### src/rtl/data_mem_ctrl.sv
// Load/store sequencer between the core memory stage and a word-wide data memory.
// Sub-word stores use read-modify-write because the memory has only a whole-word write enable.
module data_mem_ctrl #(
  parameter int XLEN = 32
) (
  input  logic            clk,
  input  logic            rstN,
  input  logic            reqValid,
  output logic            reqReady,
  input  logic            reqWrite,
  input  logic [1:0]      reqSize,
  input  logic            reqUnsigned,
  input  logic [XLEN-1:0] reqAddr,
  input  logic [XLEN-1:0] reqWdata,
  output logic            rspValid,
  output logic [XLEN-1:0] rspData,
  output logic            rspError,
  output logic [XLEN-1:0] memAddress,
  output logic [XLEN-1:0] memWriteData,
  output logic            memWriteEnable,
  output logic            memReadEnable,
  input  logic [XLEN-1:0] memReadData
);
  // state    | meaning
  // IDLE     | ready for a request
  // RD       | load: read strobe
  // RD_WAIT  | load: extract and extend read data
  // RMW_RD   | sub-word store: read strobe
  // RMW_WAIT | sub-word store: merge new lanes into read word
  // WR       | write strobe
  // DONE     | one-cycle response
  localparam logic [2:0] IDLE     = 3'd0;
  localparam logic [2:0] RD       = 3'd1;
  localparam logic [2:0] RD_WAIT  = 3'd2;
  localparam logic [2:0] RMW_RD   = 3'd3;
  localparam logic [2:0] RMW_WAIT = 3'd4;
  localparam logic [2:0] WR       = 3'd5;
  localparam logic [2:0] DONE     = 3'd6;

  logic [2:0]      state;
  logic [XLEN-1:0] addrQ;
  logic [XLEN-1:0] wdataQ;
  logic [XLEN-1:0] wordQ;
  logic [XLEN-1:0] rspDataQ;
  logic [1:0]      sizeQ;
  logic            unsignedQ;
  logic            rspErrorQ;

  logic            reqErr;
  logic [4:0]      shamt;
  logic [XLEN-1:0] shifted;
  logic [XLEN-1:0] loadData;
  logic [XLEN-1:0] laneMask;
  logic [XLEN-1:0] merged;

  always_comb begin
    reqErr = (reqSize == 2'b11) ||
             (reqSize == 2'b01 && reqAddr[0]) ||
             (reqSize == 2'b10 && reqAddr[1:0] != 2'b00);
  end

  // Alignment is already guaranteed, so a byte-granular shift also selects the right half lane.
  always_comb begin
    shamt    = {addrQ[1:0], 3'b000};
    shifted  = memReadData >> shamt;
    loadData = memReadData;
    case (sizeQ)
      2'b00: loadData = unsignedQ ? {{(XLEN-8){1'b0}}, shifted[7:0]}
                                  : {{(XLEN-8){shifted[7]}}, shifted[7:0]};
      2'b01: loadData = unsignedQ ? {{(XLEN-16){1'b0}}, shifted[15:0]}
                                  : {{(XLEN-16){shifted[15]}}, shifted[15:0]};
      default: loadData = memReadData;
    endcase
    laneMask = (sizeQ == 2'b00) ? (XLEN'(8'hFF) << shamt) : (XLEN'(16'hFFFF) << shamt);
    merged   = (memReadData & ~laneMask) | ((wdataQ << shamt) & laneMask);
  end

  always_ff @(posedge clk or negedge rstN) begin
    if (!rstN) begin
      state     <= IDLE;
      addrQ     <= '0;
      wdataQ    <= '0;
      wordQ     <= '0;
      sizeQ     <= '0;
      unsignedQ <= 1'b0;
      rspDataQ  <= '0;
      rspErrorQ <= 1'b0;
    end else begin
      case (state)
        IDLE: begin
          if (reqValid) begin
            addrQ     <= reqAddr;
            sizeQ     <= reqSize;
            unsignedQ <= reqUnsigned;
            wdataQ    <= reqWdata;
            if (reqErr) begin
              rspDataQ  <= '0;
              rspErrorQ <= 1'b1;
              state     <= DONE;
            end else if (reqWrite && reqSize == 2'b10) begin
              wordQ <= reqWdata;
              state <= WR;
            end else if (reqWrite) begin
              state <= RMW_RD;
            end else begin
              state <= RD;
            end
          end
        end
        RD:       state <= RD_WAIT;
        RD_WAIT: begin
          rspDataQ  <= loadData;
          rspErrorQ <= 1'b0;
          state     <= DONE;
        end
        RMW_RD:   state <= RMW_WAIT;
        RMW_WAIT: begin
          wordQ <= merged;
          state <= WR;
        end
        WR: begin
          rspDataQ  <= '0;
          rspErrorQ <= 1'b0;
          state     <= DONE;
        end
        default:  state <= IDLE;
      endcase
    end
  end

  assign reqReady       = (state == IDLE);
  assign rspValid       = (state == DONE);
  assign rspData        = rspDataQ;
  assign rspError       = rspErrorQ;
  assign memReadEnable  = (state == RD) || (state == RMW_RD);
  assign memWriteEnable = (state == WR);
  assign memWriteData   = wordQ;
  assign memAddress     = (state == IDLE) ? '0 : {addrQ[XLEN-1:2], 2'b00};

endmodule

### config.mk
export PLATFORM = asap7
export DESIGN_NAME = data_mem_ctrl
export DESIGN_NICKNAME = d
export VERILOG_FILES = /design/src/rtl/data_mem_ctrl.sv
export SDC_FILE = /design/constraint.sdc
export NUM_CORES = 1
export LEC_CHECK = 0
export BUFFER_PORTS_ARGS = -buffer_cell BUFx2_ASAP7_75t_R
export CAP_MARGIN = 15
export CORE_UTILIZATION = 40
export CORNER = BC
export CTS_CLUSTER_DIAMETER = 5
export DETAILED_ROUTE_END_ITERATION = 8
export GPL_TIMING_DRIVEN = 0
export PLACE_DENSITY_LB_ADDON = 0.1
export SETUP_SLACK_MARGIN = 50.0
export SYNTH_ARGS = -nofsm -noshare
export SYNTH_HDL_FRONTEND = slang
export SYNTH_SLANG_ARGS = --single-unit
### constraint.sdc
# times in ps, capacitances in fF
create_clock -name clk -period 330 [get_ports clk]
set_input_delay 33 -clock clk [delete_from_list [all_inputs] [get_ports clk]]
set_output_delay 33 -clock clk [all_outputs]
set_load 2 [all_outputs]
# --- After elaboration in Yosys (flattened, before gate mapping) ---
# Index checks and enable logic that the tools add are counted.
op_classes:
  div: 0
  eq_ne: 14
  mul: 0
  bitwise: 4
  n_lt_le_gt_ge: 0
  muxes: 20
  reduce_logical: 17
  shifts: 4
  addsub: 0
ops:
  columns: ["operator", "n"]
  rows:
  - ["$mux 32", 9]
  - ["$pmux 32 s2", 2]
  - ["$pmux 32 s3", 1]
  - ["$and 32x32->32", 2]
  - ["$not 32->32", 1]
  - ["$or 32x32->32", 1]
  - ["$shl 16x5->32 const A", 1]
  - ["$shl 32x5->32", 1]
  - ["$shl 8x5->32 const A", 1]
  - ["$shr 32x5->16", 1]
  - ["$pmux 3 s5", 1]
  - ["$eq 3x3->1 const B", 3]
  - ["$mux 3", 3]
  - ["$eq 3x2->1 const B", 2]
  - ["$reduce_and 3->1", 2]
  - ["$reduce_bool 2->1", 3]
  - ["$eq 2x1->1 const B", 2]
  - ["$eq 2x2->1 const B", 2]
  - ["$ne 2x1->1 const B", 2]
  - ["$ne 2x2->1 const B", 2]
  - ["$reduce_and 4->1", 1]
  - ["$eq 3x1->1 const B", 1]
  - ["$logic_and 1x1->1", 3]
  - ["$logic_not 3->1", 1]
  - ["8 further kinds", 11]
totals:
  elab_cells: 67
  mem_bits_rw: 0
  out_inout_bits: 101
  ff_bits: 135
  latchBits: 0
  memories: 0
  inputBits: 103
  rom_bits: 0

# --- Depth between registers and ports, before layout ---
# Gate-level depths: netlist of the first run.
logic_depth:
  ltp_word: 7
  ltp_mapped: 8

# --- Worst setup path after synthesis of the first run ---
# OpenSTA, ideal clock, no wires.
synth_timing:
  path_kind: "register to register"
  start: "register addrQ[1]"
  end: "register wordQ[22] (netlist: memWriteData[22])"
  stages_incl_launch_ff: 8
  path_buffers: 3
  path_slack_ps: 134.5
  setup_time_ps: 14.7
  period_less_slack_ps: 195.5
  required_ps: 315.3
  arrival_time_ps: 180.8
  path_cell_list: "DFFASRHQNx1 -> BUFx3 -> OA211x2 -> BUFx3 -> BUFx3 -> AOI22x1 -> AND3x1 -> OA22x2"
synth_via:
  elab_chain_len: 6
  word_cells_on_any_way: 9
  cone_classes: "3 x shift; 2 x mux; 4 x bitwise"
synth_lines:
  columns: ["element", "line_no", "rtl"]
  rows:
  - ["start, declared", "41", "logic [XLEN-1:0] addrQ;"]
  - ["start signal, assigned", "92", "addrQ <= reqAddr;"]
  - ["$shl 16x5->32 / $shl 8x5->32 (equally long branches)", "74", "laneMask = (sizeQ == 2'b00) ? (XLEN'(8'hFF) << shamt) : (XLEN'(16'hFFFF) << shamt);"]
  - ["$mux 32", "74", null]
  - ["$not 32->32", "75", "merged = (memReadData & ~laneMask) | ((wdataQ << shamt) & laneMask);"]
  - ["$and 32x32->32", "75", null]
  - ["$or 32x32->32 *", "75", null]
  - ["$pmux 32 s2 *", "89", "case (state)"]
  - ["end signal, assigned", "101", "wordQ <= reqWdata;"]
  - ["end signal, assigned", "118", "wordQ <= merged;"]
  - ["end, declared", "43", "logic [XLEN-1:0] wordQ;"]
# Every way passes the cells marked *; elsewhere a longest branch is shown, timed or not.
# A chain may end at the register's enable or synchronous reset.

# --- Worst setup path after layout of the first run ---
layout_timing:
  start: "register state[2]"
  end: "output port memAddress[4]"
layout_via:
  elab_chain_len: 2
layout_lines:
  columns: ["element", "line_no", "rtl"]
  rows:
  - ["start, declared", "40", "logic [2:0] state;"]
  - ["start signal, assigned", "80", "state <= IDLE;"]
  - ["start signal, assigned", "99", "state <= DONE;"]
  - ["start signal, assigned", "102", "state <= WR;"]
  - ["$logic_not 3->1", "138", "assign memAddress = (state == IDLE) ? '0 : {addrQ[XLEN-1:2], 2'b00};"]
  - ["$mux 32", "138", null]
  - ["end, declared", "18", "output logic [XLEN-1:0] memAddress,"]
# Every way passes these cells.

==> results of run 1 <==
==> cell type report <==
type / instances / area (um^2) / area share
plain buffers: 56 / 4.86 / 0.0352
clock buffers: 20 / 3.85 / 0.0279
clock inverters: 12 / 1.31 / 0.00953
inverters: 85 / 3.81 / 0.0276
multi-input cells: 431 / 44.7 / 0.324
flip-flops and latches: 119 / 45.1 / 0.327
well taps: 114 / 3.32 / 0.0241
tie cells: 121 / 5.29 / 0.0384
repair buffers: 343 / 25.5 / 0.185
==> power by group through the flow <==
stage          combinational (mW)  clock, mW  sequential, mW
3_3_place_gp                 2.14          0            1.11
6_report                     2.19      0.610            1.10
3_5_place_dp                 2.15          0            1.11
5_1_grt                      2.28      0.635            1.12
4_1_cts                      2.19      0.616            1.10
2_1_floorplan                1.66          0            1.09
==> metal layers <==
layer | global-route usage | part of all wire
M2 | 0.245 | 0.38
M6 | 0 | 0
M4 | 0.0418 | 0.12
M7 | 0 | 0
M3 | 0.210 | 0.47
M5 | 0.0345 | 0.039
==> state kept, by name, indices dropped and copies added (netlist names) <==
signal,count
addrQ,32
memWriteData,32
rspData,32
rspError,1
sizeQ,2
state,3
unsignedQ,1
wdataQ,16
==> worst register-to-register path, stage by stage (launching register included) <==
cell	delay (ps)
DFFASRHQNx1	48
BUFx3	25
OA211x2	31
BUFx3	17
BUFx3	24
AOI22x1	15
AND3x1	21
OA22x2	18
==> timing repair <==
action / 4_1_cts / 5_1_grt
hold buffers: 135 / 5
setup endpoints to repair: 0 / 12
setup buffers: 0 / 0
endpoints found under the hold margin: 122 / 5
==> logic make-up after synthesis <==
family | after synthesis | synth area share
other | 2 | 0.000888
and+or+nand+nor | 191 | 0.174
DFF | 119 | 0.458
buffers and inverters | 141 | 0.0879
AOI/OAI and AO/OA | 240 | 0.279
==> cell usage in the layout (no fill, tap or decap), types with 18 or more instances in the layout <==
cell,count
BUFx2,376
DFFASRHQNx1,119
TIEHIx1,119
AO21x1,90
INVx1,82
NOR2x1,81
AO221x1,32
AND2x2,31
NAND2x1,30
OA211x2,23
OA21x2,20
OR3x1,18
==> worst paths after layout <==
path                                        start                      endpoint  slack (ps)  cells after the start
setup reg to reg             addrQ[1]$_DFFE_PN0P_  memWriteData[16]$_DFFE_PN0P_         117                      7
hold reg to reg            rspData[6]$_DFFE_PN0P_        rspData[6]$_DFFE_PN0P_          38                      1
setup / recovery             state[2]$_DFFE_PN0P_                 memAddress[4]          55                      6
max in group asynchronous                    rstN         addrQ[30]$_DFFE_PN0P_         275                      4
min in group asynchronous                    rstN  memWriteData[22]$_DFFE_PN0P_           4                      4
hold / removal                    memReadData[27]       rspData[27]$_DFFE_PN0P_           3                      3
==> through the flow <==
stage	power [mW]	hold slack [ps]	util	area (um^2)	setup WS, ps
finish	3.90	2.77	0.572	138	55.1
global route	4.03	0.0237	0.572	138	46.8
CTS	3.91	0.147	0.570	137	56.4
detailed placement	3.26	38.2	0.508	122	117
global placement	3.25	38.0	0.505	122	118
floorplan	2.75	16.1	-	104	135
==> flow_summary.yaml, run 1 <==
sta:
  hold_viol: 0
  maxSlewViolCount: 0
  finClkSkew_ps: 3.28
  worstMarginPinSlew_ps: 111
  setup_viol: 0
  setup_tns_ps: 0
  max_freq_mhz: 3640
  fin_crit_sh: 0.833
  slew_headroom: 0.652
  finalCriticalPeriod_ps: 275
  rsz0062_at_grt: "true"
synthesis:
  syn_avg_cell_area_um2: 0.142
  async_flop_share: 1.00
  yosys-top-cells-count: "DFFASRHQNx1, AO21x1, INVx1"
  yosysSeqAreaShare: 0.458
  ys_ff_latch: 119
  yosysMostFrequentCell: "DFFASRHQNx1"
  yosysTopAreaCellShare: 0.458
  postSynthCellCount: 693
  ys.flop_type: "DFFASRHQNx1"
  synth_cell_type_count: 36
  synth_warnings: 1
  synth_area_leaders: "DFFASRHQNx1, AO21x1, NOR2x1"
  yosysTopAreaCell: "DFFASRHQNx1"
  synthesis.area_um2: 98.5
final_layout:
  fillers: 1399
  fin_nets: 1277
  area_growth_pct: 39.8
  drive_gt1_frac: 0.453
  n_antenna_cell: 0
  finalNonFillerCells: 1301
global_route:
  grt.total_usage: 0.108
  grt_pass1_vias: 8105
  grt_overflow: 0
  grt_first_pass_wirelength_mm: 4.29
  grt_start_max_net_pins: 56
route:
  wl_mm: 2.81
  vias: 8687
  routed-wl-m3_mm: 1.32
  wire_per_inst_um: 2.16
  final_antenna_net_count: 0
  drc: 0
  avgViaCountPerCell: 6.68
  dr_wl_m4_um: 328
  dr.pass1.iters: 4
  dr.first_iter.drc_count: 235
  wl_m2_mm: 1.06
clock_network:
  cts_resized: 0
  cts-root-buf: "BUFx4"
  clock_latency_ps: 61
  cts_sinks: 119
  path_clk_slew_ps: 12
  cts-htree-levels: 4
  cts_buffers: 17
  cts_tree: "done"
  cts_buffer_depth: 2
place:
  portBuffers: 201
  dp_hpwl_mm: 2.12
  dp.cells: 1129
  routabilityCongestion: 0.585
setup_path:
  slowest_delay_ps: 42
  endpoint_kind: "output pin"
  cp_top_family: "buffers and inverters"
  cp_common_cell: "BUFx2"
  worstPathCellList: "BUFx6f, AND3x4, BUFx2, BUFx2, NOR2x1, BUFx2"
  path_class: "register to output pin"
  path_buf_inv: 4
  cp-start-kind: "register"
  cp_slowest_cell: "DFFASRHQNx1"
  required_ps: 297
  worstPathMaxFanout: 10
  cp_data_arrival_time_ps: 242
floorplan:
  start_util: 0.409
  die_y_um: 17.7
  io_pins: 204
  design.core.area_um2: 241
  dieArea_um2: 313
  num_rows: 57
  die_w_um: 17.7
power:
  cellLeakagePower_nw: 68.8
  p_comb_frac: 0.561
  intPower_mw: 2.32
  power_density_mw_per_mm2: 28300
  pwr-share-seq: 0.283
  p_switching_mw: 1.58
  swShare: 0.406
  ir_drop_v: 0.00738
  clkPwrFrac: 0.156
worst_hold_path:
  hp-class: "input port to register"
run_status:
  outcome: "complete, no violations"
job:
  drv_cap: 0
(Power assumes the default switching activity.)
==> run 2, diff against run 1 <==
==> constraint.sdc (replaced) <==
# times in ps, capacitances in fF
create_clock -name clk -period 240 [get_ports clk]
set_input_delay 24 -clock clk [delete_from_list [all_inputs] [get_ports clk]]
set_output_delay 24 -clock clk [all_outputs]
set_load 2 [all_outputs]
==> run 2 against run 1 <==
  * Cell area up 15%
  * Die area is the same
  * Worst hold slack lost 0.11 ps
  * Cell count increased by 11%
==> flow_summary.yaml, run 2 (synthesis results as in run 1) <==
run_status:
  outcome: "complete, no violations"
setup_path:
  worstPathMaxFanout: 8
  r2r_setup_slack_ps: 19
  endpoint_kind: "output pin"
  required_ps: 216
  cp_data_arrival_time_ps: 200
  cp-start-kind: "register"
  reg2reg_depth: 10
  rr_startpoint: "state[2]$_DFFE_PN0P_"
  r2r_end: "rspData[19]$_DFFE_PN0P_"
  path_class: "register to output pin"
route:
  vias: 9608
  avgViaCountPerCell: 6.63
  wl_mm: 3.14
  dr.first_iter.drc_count: 268
  wire_per_inst_um: 2.16
  final_antenna_net_count: 0
  drc: 0
  dr.pass1.iters: 4
clock_network:
  cts_tree: "done"
  cts_buffer_depth: 2
  cts-root-buf: "BUFx4"
  path_clk_slew_ps: 11
  cts_buffers: 17
  cts_sinks: 119
  cts-htree-levels: 4
  clock_latency_ps: 62
power:
  p_switching_mw: 2.39
  swShare: 0.385
  ir_drop_v: 0.0105
  cellLeakagePower_nw: 89.5
  pwr-share-seq: 0.249
  p_total_mw: 6.22
  p_comb_frac: 0.610
  clkPwrFrac: 0.141
  power_density_mw_per_mm2: 39400
  intPower_mw: 3.82
place:
  portBuffers: 201
  routabilityCongestion: 0.589
  dp_hpwl_mm: 2.12
global_route:
  grt_overflow: 0
  grt.total_usage: 0.117
  grt_pass1_vias: 8916
  grt_first_pass_wirelength_mm: 4.69
  grtUsagem4: 0.0442
  m3_usage: 0.241
  m2_usage: 0.254
  grt_start_max_net_pins: 51
  top_usage_layer: "M2"
worst_hold_path:
  hold_depth: 4
  hp-start: "reqWdata[10]"
  hp-class: "input port to register"
  whs_endpoint: "wdataQ[10]$_DFFE_PN0P_"
sta:
  fin_crit_sh: 0.933
  max_freq_mhz: 4460
  finalCriticalPeriod_ps: 224
  setup_tns_ps: 0
  worstMarginPinSlew_ps: 89.2
  maxSlewViolCount: 0
  hold_slack_ps: 2.66
  hold_viol: 0
  rsz0062_at_grt: "true"
  finClkSkew_ps: 3.43
  slew_headroom: 0.721
  setup_viol: 0
floorplan:
  num_rows: 57
  design.core.area_um2: 241
  die_y_um: 17.7
  io_pins: 204
  dieArea_um2: 313
  die_w_um: 17.7
  start_util: 0.409
final_layout:
  area_growth_pct: 60.3
  layout_commonest_cell: "BUFx2"
  final_cell_mix: "BUFx2, DFFASRHQNx1, TIEHIx1"
  n_antenna_cell: 0
  drive_gt1_frac: 0.537
  fin_nets: 1425
job:
  drv_cap: 0
-- run 2: changes by cell type in the layout (fill, tap and decap cells not counted), moves of 5 or more --
cell and change:
BUFx2 +34, NAND2x1 -5, BUFx3 +51, NAND2x2 +5
NOR2x2 +23, NOR2x1 -23, BUFx6f +40, BUFx12f +19
-- run 2: repair_timing --
item	CTS	global route
gates cloned	13	7
hold endpoints to repair	150	12
gates resized for setup	144	72
endpoints found under the setup margin	106	143
hold buffers	215	9
setup buffers	27	17
pin swaps	17	23
-- run 2: layout make-up --
cell class / instances / area [um^2]
plain buffers: 56 / 8.21
clock buffers: 23 / 4.39
clock inverters: 9 / 0.773
fillers: 1267 / 83.1
inverters: 85 / 3.86
multi-input cells: 432 / 46.7
flip-flops and latches: 119 / 45.1
well taps: 114 / 3.32
tie cells: 121 / 5.29
repair buffers: 490 / 40.3
-- run 2: critical path, stage by stage (launching register included) --
cell and delay (ps):
DFFASRHQNx1 42, BUFx6f 15, AND3x4 21, BUFx12f 16
BUFx6f 16, NOR2x1 8, BUFx2 18
-- run 2: worst max path at each step --
stage	startpoint	to	slack [ps]	cells past startpoint
after CTS	state[2]$_DFFE_PN0P_	memAddress[5]	16	6
final	state[2]$_DFFE_PN0P_	memAddress[16]	16	6
after global placement	state[0]$_DFFE_PN0P_	rspData[21]$_DFFE_PN0P_	36	7
after floorplan	addrQ[1]$_DFFE_PN0P_	memWriteData[22]$_DFFE_PN0P_	51	7
after detailed placement	reqSize[1]	memWriteData[23]$_DFFE_PN0P_	36	7
after global routing	state[2]$_DFFE_PN0P_	memAddress[16]	8	6
-- run 2: per-stage QoR --
stage / instances / instance area [um^2] / util / setup slack, ps
finish: 1449 / 158 / 0.655 / 16.0
global route: 1449 / 158 / 0.655 / 8.28
CTS: 1416 / 152 / 0.631 / 16.0
detailed placement: 1129 / 123 / 0.508 / 35.9
global placement: 1127 / 122 / 0.506 / 35.6
floorplan: 812 / 104 / - / 50.5
-- run 2: metal layers --
layer	vias to the layer above	wire (um)
M7	-	0
M5	0	116
M2	5212	1090
M1	3538	-
M4	126	358
M3	732	1570
M6	0	0
-- run 2: power by group through the flow --
stage	Combinational, mW	Clock [mW]	Sequential, mW
floorplan	2.29	0	1.49
global placement	2.94	0	1.53
detailed placement	2.96	0	1.53
CTS	3.50	0.881	1.53
global route	3.93	0.906	1.56
finish	3.79	0.874	1.55
==> run 3, diff against run 2 <==
--- a/config.mk
+++ b/config.mk
@@ -7,7 +7,7 @@
 export LEC_CHECK = 0
 export BUFFER_PORTS_ARGS = -buffer_cell BUFx2_ASAP7_75t_R
 export CAP_MARGIN = 15
-export CORE_UTILIZATION = 40
+export CORE_UTILIZATION = 45
 export CORNER = BC
 export CTS_CLUSTER_DIAMETER = 5
 export DETAILED_ROUTE_END_ITERATION = 8
==> run 3 against run 2 <==
  * Core utilization up 8.7 points
  * Fmax grew 0.39%
  * Wire length down 0.45%
  * Via count is 1.8% higher
  * Clock power is 7.9% higher
  * Sequential cell count unchanged
  * Worst hold slack worse by 1.4 ps
  * Die area down 9.9%
  * Non-clock buffer count up 9
  * Largest power group unchanged
  * Sequential share of layout area fell by 0.29 points
  * Sequential power hardly changed
==> flow_summary.yaml, run 3 (synthesis results as in run 1) <==
clock_network:
  path_clk_slew_ps: 11
  cts_sinks: 119
  cts-htree-levels: 4
  clock_latency_ps: 65
  cts_buffers: 17
  cts_tree: "done"
  cts_buffer_depth: 2
  cts-root-buf: "BUFx4"
setup_path:
  cp-start-kind: "register"
  startpoint: "state[0]$_DFFE_PN0P_"
  cp_top_family: "buffers and inverters"
  r2r_end: "rspData[27]$_DFFE_PN0P_"
  cp-endpoint: "memAddress[21]"
  rr_startpoint: "state[2]$_DFFE_PN0P_"
  reg2reg_depth: 10
  path_class: "register to output pin"
  worstPathMaxFanout: 8
  cp_common_cell: "BUFx12f"
  path_depth: 6
  worstPathCellList: "BUFx6f, AND3x4, BUFx12f, BUFx12f, NOR2x2, BUFx3"
  endpoint_kind: "output pin"
  slowest_delay_ps: 42
  cp_slowest_cell: "DFFASRHQNx1"
  r2r_setup_slack_ps: 18
  path_buf_inv: 4
  required_ps: 216
  cp_data_arrival_time_ps: 199
job:
  drv_cap: 0
route:
  routed-wl-m3_mm: 1.62
  wl_m2_mm: 1.02
  dr.pass1.iters: 4
  final_antenna_net_count: 0
  drc: 0
  wl_mm: 3.12
  dr_wl_m4_um: 395
  avgViaCountPerCell: 6.74
  dr.first_iter.drc_count: 190
  wire_per_inst_um: 2.15
  vias: 9784
final_layout:
  fin_nets: 1434
  area_growth_pct: 61.9
  drive_gt1_frac: 0.541
  layout_commonest_cell: "BUFx2"
  final_cell_mix: "BUFx2, DFFASRHQNx1, TIEHIx1"
  n_antenna_cell: 0
  fin_area_um2: 160
global_route:
  grt_start_max_net_pins: 56
  grt_first_pass_wirelength_mm: 4.54
  grt_pass1_vias: 8812
  grt.total_usage: 0.127
  grt_overflow: 0
sta:
  max_freq_mhz: 4480
  finClkSkew_ps: 7.94
  fin_crit_sh: 0.930
  hold_viol: 0
  hold_slack_ps: 1.23
  slew_headroom: 0.680
  setup_viol: 0
  setup_tns_ps: 0
  rsz0062_at_grt: "true"
  maxSlewViolCount: 0
  worstMarginPinSlew_ps: 103
  finalCriticalPeriod_ps: 223
floorplan:
  die_y_um: 16.8
  start_util: 0.458
  die_w_um: 16.8
  io_pins: 204
  design.core.area_um2: 215
  num_rows: 54
  dieArea_um2: 282
power:
  power_density_mw_per_mm2: 39700
  cellLeakagePower_nw: 91.6
  p_total_mw: 6.33
  ir_drop_v: 0.0120
worst_hold_path:
  hp-class: "input port to register"
place:
  portBuffers: 201
  routabilityCongestion: 0.570
  placed_cell_area_um2: 122
  dp_hpwl_mm: 2.07
run_status:
  outcome: "complete, no violations"
-- run 3: worst min-delay path by stage --
stage	from	to	slack [ps]	cells past startpoint
floorplan	rstN	addrQ[0]$_DFFE_PN0P_	7	0
global placement	rspData[1]$_DFFE_PN0P_	rspData[1]$_DFFE_PN0P_	38	1
detailed placement	rstN	addrQ[30]$_DFFE_PN0P_	27	1
CTS	reqWdata[8]	wdataQ[8]$_DFFE_PN0P_	0.5	4
global route	reqWdata[23]	memWriteData[23]$_DFFE_PN0P_	0.1	4
finish	reqWdata[23]	memWriteData[23]$_DFFE_PN0P_	1	4
-- run 3: worst min-delay path, stage by stage --
cell,delay [ps]
BUFx2,11
BUFx2,12
AO21x1,14
OA22x2,17
-- run 3: area by class of cell --
class | count | area [um^2]
Buffer | 56 | 8.14
Inverter | 85 | 3.88
Tie cell | 121 | 5.29
Clock buffer | 29 | 5.37
Clock inverter | 3 | 0.262
Fill cell | 1074 | 55.4
Multi-Input combinational cell | 432 | 46.7
Sequential cell | 119 | 45.1
Tap cell | 108 | 3.15
Timing Repair Buffer | 499 | 41.6
-- run 3: repair_timing --
item                                   CTS  global route
pin swaps                               21            36
hold buffers                           210            22
gates cloned                             4            13
resized for setup                      112           121
setup endpoints to repair              106           133
endpoints found under the hold margin  202            29
setup buffers                           24            24
-- run 3: metal layers --
metal  vias to the layer above  GRT usage  part of all wire
M1                        3556          -                 -
M2                        5271      0.275              0.33
M3                         839      0.267              0.52
M4                         116     0.0453              0.13
M5                           2     0.0321             0.030
M6                           0          0                 0
M7                           -          0                 0
-- run 3: power by group --
group          total, mW  internal (mW)  switching [mW]
clock              0.943          0.624           0.319
combinational       3.84           2.07            1.76
sequential          1.55           1.25           0.293
-- run 3: per-stage QoR --
step	cells	util	setup WS, ps
after floorplan	812	-	50.5
after CTS	1393	0.694	19.2
after detailed placement	1123	0.569	33.5
after global placement	1121	0.566	36.4
final	1452	0.742	16.8
after global routing	1452	0.742	8.98
